==> src/rtl/coeff_bank_loader_if.sv <==
`default_nettype none
// ============================================================================
// coeff_bank_loader_if : host command, coefficient stream and FIR update bundle
// Rev 1.0
// ============================================================================
interface coeff_bank_loader_if;
  logic        cmd_valid;
  logic        cmd_ready;
  logic [1:0]  cmd_axis;
  logic [1:0]  cmd_bank;
  logic        cmd_swap;
  logic        data_valid;
  logic        data_ready;
  logic [15:0] data_value;
  logic        available;
  logic        update_en;
  logic [1:0]  update_axis;
  logic [1:0]  update_bank;
  logic [3:0]  update_index;
  logic [15:0] update_value;
  logic [1:0]  x_bank;
  logic [1:0]  y_bank;
  logic [1:0]  z_bank;
  logic        busy;
  logic        done;
  logic        err;
  logic [1:0]  err_code;

  modport slave (
    input  cmd_valid, cmd_axis, cmd_bank, cmd_swap,
    input  data_valid, data_value, available,
    output cmd_ready, data_ready,
    output update_en, update_axis, update_bank, update_index, update_value,
    output x_bank, y_bank, z_bank,
    output busy, done, err, err_code
  );

  modport master (
    output cmd_valid, cmd_axis, cmd_bank, cmd_swap,
    output data_valid, data_value, available,
    input  cmd_ready, data_ready,
    input  update_en, update_axis, update_bank, update_index, update_value,
    input  x_bank, y_bank, z_bank,
    input  busy, done, err, err_code
  );
endinterface
`default_nettype wire

==> src/rtl/coeff_bank_loader.sv <==
`default_nettype none
// ============================================================================
// coeff_bank_loader : streams 16 FIR coefficients into a non-live bank and
//                     optionally makes it live between samples
// Rev 1.0
// ============================================================================
module coeff_bank_loader #(
  parameter int         TIMEOUT      = 1000,
  parameter logic [1:0] X_RESET_BANK = 2'd0,
  parameter logic [1:0] Y_RESET_BANK = 2'd0,
  parameter logic [1:0] Z_RESET_BANK = 2'd0
) (
  input  logic               sys_clk,
  input  logic               rst_n,
  coeff_bank_loader_if.slave bus
);

  localparam int              c_TW        = (TIMEOUT > 1) ? $clog2(TIMEOUT) : 1;
  localparam logic [c_TW-1:0] c_IDLE_MAX  = c_TW'(TIMEOUT - 1);
  localparam logic [1:0]      c_ERR_AXIS  = 2'd1;
  localparam logic [1:0]      c_ERR_LIVE  = 2'd2;
  localparam logic [1:0]      c_ERR_TMO   = 2'd3;

  typedef enum logic [1:0] {
    IDLE      = 2'd0,
    LOAD      = 2'd1,
    SWAP_WAIT = 2'd2,
    DONE      = 2'd3
  } state_t;

  state_t          r_state;
  logic [1:0]      r_axis;
  logic [1:0]      r_bank;
  logic            r_swap;
  logic [3:0]      r_beat;
  logic [c_TW-1:0] r_idle;
  logic [1:0]      w_cur_bank;

  // Live bank of the axis named by the incoming command, for the legality check
  always_comb begin
    w_cur_bank = bus.x_bank;
    case (bus.cmd_axis)
      2'd2:    w_cur_bank = bus.y_bank;
      2'd3:    w_cur_bank = bus.z_bank;
      default: w_cur_bank = bus.x_bank;
    endcase
  end

  assign bus.cmd_ready  = rst_n && (r_state == IDLE);
  assign bus.data_ready = (r_state == LOAD);
  assign bus.busy       = (r_state != IDLE);

  always_ff @(posedge sys_clk) begin
    if (!rst_n) begin
      r_state          <= IDLE;
      r_axis           <= 2'd0;
      r_bank           <= 2'd0;
      r_swap           <= 1'b0;
      r_beat           <= 4'd0;
      r_idle           <= '0;
      bus.update_en    <= 1'b0;
      bus.update_axis  <= 2'd0;
      bus.update_bank  <= 2'd0;
      bus.update_index <= 4'd0;
      bus.update_value <= 16'd0;
      bus.x_bank       <= X_RESET_BANK;
      bus.y_bank       <= Y_RESET_BANK;
      bus.z_bank       <= Z_RESET_BANK;
      bus.done         <= 1'b0;
      bus.err          <= 1'b0;
      bus.err_code     <= 2'd0;
    end else begin
      bus.update_en <= 1'b0;
      bus.done      <= 1'b0;
      bus.err       <= 1'b0;
      case (r_state)
        IDLE: begin
          if (bus.cmd_valid) begin
            r_axis <= bus.cmd_axis;
            r_bank <= bus.cmd_bank;
            r_swap <= bus.cmd_swap;
            if (bus.cmd_axis == 2'd0) begin
              bus.err      <= 1'b1;
              bus.err_code <= c_ERR_AXIS;
            end else if (bus.cmd_bank == w_cur_bank) begin
              bus.err      <= 1'b1;
              bus.err_code <= c_ERR_LIVE;
            end else begin
              r_state <= LOAD;
              r_beat  <= 4'd0;
              r_idle  <= '0;
            end
          end
        end
        LOAD: begin
          if (bus.data_valid) begin
            bus.update_en    <= 1'b1;
            bus.update_axis  <= r_axis;
            bus.update_bank  <= r_bank;
            bus.update_index <= r_beat;
            bus.update_value <= bus.data_value;
            r_beat           <= r_beat + 4'd1;
            r_idle           <= '0;
            if (r_beat == 4'd15) begin
              if (r_swap) begin
                r_state <= SWAP_WAIT;
              end else begin
                r_state  <= DONE;
                bus.done <= 1'b1;
              end
            end
          end else if (r_idle == c_IDLE_MAX) begin
            // Partial writes stay in the inactive bank; the live select is untouched
            r_state      <= IDLE;
            bus.err      <= 1'b1;
            bus.err_code <= c_ERR_TMO;
          end else begin
            r_idle <= r_idle + 1'b1;
          end
        end
        SWAP_WAIT: begin
          if (bus.available) begin
            case (r_axis)
              2'd1:    bus.x_bank <= r_bank;
              2'd2:    bus.y_bank <= r_bank;
              2'd3:    bus.z_bank <= r_bank;
              default: ;
            endcase
            r_state  <= DONE;
            bus.done <= 1'b1;
          end
        end
        DONE:    r_state <= IDLE;
        default: r_state <= IDLE;
      endcase
    end
  end

endmodule
`default_nettype wire

==> src/flat_wrapper.sv <==
// flat-port wrapper written by rule: the top's interface ports become plain ports
module coeff_bank_loader_flat 
#(
  parameter int         TIMEOUT      = 1000,
  parameter logic [1:0] X_RESET_BANK = 2'd0,
  parameter logic [1:0] Y_RESET_BANK = 2'd0,
  parameter logic [1:0] Z_RESET_BANK = 2'd0
)
  (sys_clk, rst_n, bus_cmd_valid, bus_cmd_axis, bus_cmd_bank, bus_cmd_swap, bus_data_valid, bus_data_value, bus_available, bus_cmd_ready, bus_data_ready, bus_update_en, bus_update_axis, bus_update_bank, bus_update_index, bus_update_value, bus_x_bank, bus_y_bank, bus_z_bank, bus_busy, bus_done, bus_err, bus_err_code);
  coeff_bank_loader_if bus_i ();
  input  logic sys_clk;
  input  logic rst_n;
  input wire logic [$bits(bus_i.cmd_valid)-1:0] bus_cmd_valid;
  input wire logic [$bits(bus_i.cmd_axis)-1:0] bus_cmd_axis;
  input wire logic [$bits(bus_i.cmd_bank)-1:0] bus_cmd_bank;
  input wire logic [$bits(bus_i.cmd_swap)-1:0] bus_cmd_swap;
  input wire logic [$bits(bus_i.data_valid)-1:0] bus_data_valid;
  input wire logic [$bits(bus_i.data_value)-1:0] bus_data_value;
  input wire logic [$bits(bus_i.available)-1:0] bus_available;
  output wire logic [$bits(bus_i.cmd_ready)-1:0] bus_cmd_ready;
  output wire logic [$bits(bus_i.data_ready)-1:0] bus_data_ready;
  output wire logic [$bits(bus_i.update_en)-1:0] bus_update_en;
  output wire logic [$bits(bus_i.update_axis)-1:0] bus_update_axis;
  output wire logic [$bits(bus_i.update_bank)-1:0] bus_update_bank;
  output wire logic [$bits(bus_i.update_index)-1:0] bus_update_index;
  output wire logic [$bits(bus_i.update_value)-1:0] bus_update_value;
  output wire logic [$bits(bus_i.x_bank)-1:0] bus_x_bank;
  output wire logic [$bits(bus_i.y_bank)-1:0] bus_y_bank;
  output wire logic [$bits(bus_i.z_bank)-1:0] bus_z_bank;
  output wire logic [$bits(bus_i.busy)-1:0] bus_busy;
  output wire logic [$bits(bus_i.done)-1:0] bus_done;
  output wire logic [$bits(bus_i.err)-1:0] bus_err;
  output wire logic [$bits(bus_i.err_code)-1:0] bus_err_code;
  assign bus_i.cmd_valid = bus_cmd_valid;
  assign bus_i.cmd_axis = bus_cmd_axis;
  assign bus_i.cmd_bank = bus_cmd_bank;
  assign bus_i.cmd_swap = bus_cmd_swap;
  assign bus_i.data_valid = bus_data_valid;
  assign bus_i.data_value = bus_data_value;
  assign bus_i.available = bus_available;
  assign bus_cmd_ready = bus_i.cmd_ready;
  assign bus_data_ready = bus_i.data_ready;
  assign bus_update_en = bus_i.update_en;
  assign bus_update_axis = bus_i.update_axis;
  assign bus_update_bank = bus_i.update_bank;
  assign bus_update_index = bus_i.update_index;
  assign bus_update_value = bus_i.update_value;
  assign bus_x_bank = bus_i.x_bank;
  assign bus_y_bank = bus_i.y_bank;
  assign bus_z_bank = bus_i.z_bank;
  assign bus_busy = bus_i.busy;
  assign bus_done = bus_i.done;
  assign bus_err = bus_i.err;
  assign bus_err_code = bus_i.err_code;
  coeff_bank_loader #(.TIMEOUT(TIMEOUT), .X_RESET_BANK(X_RESET_BANK), .Y_RESET_BANK(Y_RESET_BANK), .Z_RESET_BANK(Z_RESET_BANK)) u_core (.sys_clk(sys_clk), .rst_n(rst_n), .bus(bus_i));
endmodule
==> config.mk <==
export PLATFORM = ihp-sg13g2
export DESIGN_NAME = coeff_bank_loader_flat
export DESIGN_NICKNAME = d
export VERILOG_FILES = /design/src/rtl/coeff_bank_loader_if.sv /design/src/rtl/coeff_bank_loader.sv /design/src/flat_wrapper.sv
export SDC_FILE = /design/constraint.sdc
export NUM_CORES = 1
export LEC_CHECK = 0
export BUFFER_PORTS_ARGS = -buffer_cell sg13g2_buf_2
export CAP_MARGIN = 20
export CORE_UTILIZATION = 40
export DETAILED_ROUTE_END_ITERATION = 6
export HOLD_SLACK_MARGIN = 0.02
export SLEW_MARGIN = 30
export SYNTH_ARGS = -nofsm -noshare
export SYNTH_HDL_FRONTEND = slang
export SYNTH_SLANG_ARGS = --single-unit
==> constraint.sdc <==
create_clock -name sys_clk -period 1.5 [get_ports sys_clk]
set_input_delay 0.45 -clock sys_clk [delete_from_list [all_inputs] [get_ports sys_clk]]
set_output_delay 0.45 -clock sys_clk [all_outputs]
set_load 0.02 [all_outputs]
==> summary.txt <==
Run status
  – Run status: finished clean

Timing
  – Setup TNS Final: 0 ns
  – Post-route setup slack: 0.119 ns
  – Slew HR: 86.2%
  – RSZ-0062 raised after global routing: no
  – Final Hold Fails: 0
  – Worst-Margin Slew: 0.347 ns
  – Final Setup Violations: 0
  – Final min period: 1.38 ns
  – Fmax: 724 MHz
  – Final clock skew: 0.00847 ns
  – Fin. max-slew vios: 0
  – Max-fanout violation count: 0
  – Final critical-path share of the clock period: 92.0%

Power and ir drop
  – Final total power: 0.00281 W
  – Leak Pwr: 389 nW
  – VDD IR max: 0.00552 V
  – Power Dens Cells: 458 mW/mm2

Min path
  – Hold Crit Depth: 2
  – Worst hold path class: reg2reg
  – Sink of the worst hold path: u_core.bus.update_value[12]$_SDFFE_PN0P_
  – Startpoint of the worst hold path: u_core.bus.update_value[12]$_SDFFE_PN0P_

Clocking
  – Root buffer cell: buf_4
  – Htree depth: 3
  – Clock sink total: 56
  – CTS buffer count: 9
  – Worst-skew pair later-pin latency: 0.24 ns
  – CTS Buffer Depth: 2
  – CTS tree: built
  – CTS clk-pin slew, worst paths: 0.05 ns

Floorplan
  – Starting Density: 40.9%
  – Die Height: 146 um
  – # IOs: 64
  – Rows: 29
  – Width of the chip: 146 um
  – Core area: 0.0122 mm2
  – Die ar.: 0.0215 mm2
  – TAP cells: 0

Worst setup path
  – Critical Path End Type: primary output
  – Critical Path Start: u_core.r_state[1]$_SDFFE_PN0P_
  – Crit-path max FO: 7
  – Data required time of the critical path: 1.05 ns
  – Startpoint types: flop
  – Worst r2r path cells: 6
  – Critical R2R Launch: u_core.r_state[1]$_SDFFE_PN0P_
  – Worst EP arrival: 0.93 ns
  – RR Endpoint: u_core.bus.update_value[13]$_SDFFE_PN0P_
  – CP Class: reg2out
  – Flop2flop setup slack: 0.25 ns

Run
  – Max-cap check violation count: 0

Cells and area
  – Design Area, Final: 0.00615 mm2
  – Commonest non-fill, non-tap cell in the layout: nand2_1
  – Multi-input gate area: 0.00203 mm2
  – Final Non-Filler Cells: 451
  – Synth-to-layout area growth: 23.6%
  – Most frequent cells in the layout: 79 x nand2_1, 65 x buf_2, 58 x a21oi_1, 56 x dfrbpq_1, 56 x tiehi
  – Fin nets: 479
  – Register area: 0.00274 mm2
  – Number of diodes: 0
  – # fillers: 755
  – Share of layout cells above drive strength 1: 17.7%

Routing
  – Final ANT Viol Nets: 0
  – DRC violations left: 0
  – Via count: 2402
  – DR WL/cell: 21.8 um
  – Final WL: 9.82 mm
  – Metal4 WL: 186 um
  – Drt initial violations: 135
  – Metal2 wire length: 5.50 mm
  – Routed wl Metal3: 4.14 mm
  – 1st-pass router iterations: 4
  – DR vias/cell: 5.33

Synth
  – Syn Area/Cell: 15.8 um2
  – Post-Syn Instances: 315
  – Syn Std Cell Area: 0.00497 mm2
  – Post-synth cell types: 28
  – Synth Register Bits: 56
  – Ys Warns: 1
  – Sequential cell area fraction in the yosys report: 55.2%

Place
  – Post-DP HPWL: 7.76 mm
  – Dpl ws: 0.0180 ns
  – Port bufs: 63
  – GPL Wtd Cong: 0.517
  – Placed cells: 442
  – DP Area: 0.00601 mm2

Global route
  – Largest net degree at the start of global routing: 9
  – GRT Overall Usage: 6.53%
  – GR Overflow Total: 0
  – Initial antenna violation count: 0
  – First-pass GRT wire length: 16.0 mm
  – Vias in the first global route: 2562
[critical path, cell delays in order, from the launching register on]
cell and delay [ns]:
dfrbpq_1 0.24, nand2b_2 0.20, inv_2 0.13, buf_2 0.13
[Yosys cell counts]
library cell	instances	area share, %
a21o_1	3	0.77
a21oi_1	58	11
a221oi_1	5	1.5
a22oi_1	1	0.22
and2_1	5	0.91
and3_1	1	0.26
buf_1	15	2.2
dfrbpq_1	56	55
inv_1	14	1.5
inv_2	1	0.15
mux2_1	2	0.73
mux2_2	1	0.40
nand2_1	79	12
nand2b_1	12	2.2
nand3_1	5	0.91
nand3b_1	4	1.0
nand4_1	2	0.44
nor2_1	16	2.3
nor2b_1	2	0.36
nor3_1	5	0.91
nor4_1	3	0.66
nor4_2	1	0.44
o21ai_1	17	3.1
or2_2	2	0.44
or3_1	1	0.26
tiehi	1	0.15
xnor2_1	1	0.29
xor2_1	2	0.58
[how the worst max path moves through the flow]
| stage | end | slack [ns] |
|---|---|---|
| CTS | bus_data_ready | 0.03 |
| floorplan | bus_cmd_ready | 0.09 |
| detailed placement | u_core.r_idle[8]$_SDFFE_PN0P_ | 0.02 |
| global placement | u_core.r_idle[8]$_SDFFE_PN0P_ | 0.04 |
| global route | bus_data_ready | 0.03 |
| finish | bus_data_ready | 0.12 |
[sequential cells by signal, indices dropped and copies added, names as in the netlist]
register                 count
u_core.bus.update_axis       2
u_core.bus.y_bank            2
u_core.r_state               2
u_core.r_swap                1
u_core.bus.z_bank            2
u_core.bus.update_value     16
u_core.r_axis                2
u_core.bus.update_bank       2
u_core.r_idle               10
u_core.bus.x_bank            2
u_core.r_beat                4
u_core.bus.done              1
u_core.bus.update_index      4
u_core.bus.err               1
u_core.r_bank                2
u_core.bus.update_en         1
u_core.bus.err_code          2
[per-stage QoR]
stage	hold slack, ns	utilization [%]
after detailed placement	0.290	49.5
after global routing	0.324	50.6
after floorplan	0.285	-
final	0.300	50.6
after CTS	0.305	50.5
after global placement	0.286	49.5
[per-layer routing]
layer | share of wire, % | up-vias | global-route usage (%)
Metal1 | - | 1323 | -
Metal4 | 1.9 | 0 | 0.108
Metal5 | 0 | - | 0
Metal3 | 42 | 44 | 9.73
Metal2 | 56 | 1035 | 17.2
[area by class of cell]
type,count,area share [%]
Sequential cell,56,44.6
Multi-Input combinational cell,228,33.1
Timing Repair Buffer,87,12.2
Tie cell,56,6.61
Clock buffer,9,2.13
Inverter,15,1.36
[power by group]
group / switching (W) / internal, W
Combinational: 0.000131 / 0.0000727
Sequential: 0.0000166 / 0.00206
Clock: 0.000315 / 0.000222
Total: 0.000463 / 0.00235
[cell families after synthesis]
kind of cell	share of synthesized area [%]
other cells	0.146
buf+inv	3.87
flops	55.2
mux	1.13
compound gates	16.1
xor+xnor	0.876
simple gates	22.7
[timing repair]
item,in CTS,in global routing
resized for setup,0,1
hold buffers,0,0
setup buffers,0,0
endpoints found under the hold margin,0,0
endpoints found under the setup margin,0,1
(Power assumes the default switching activity.)
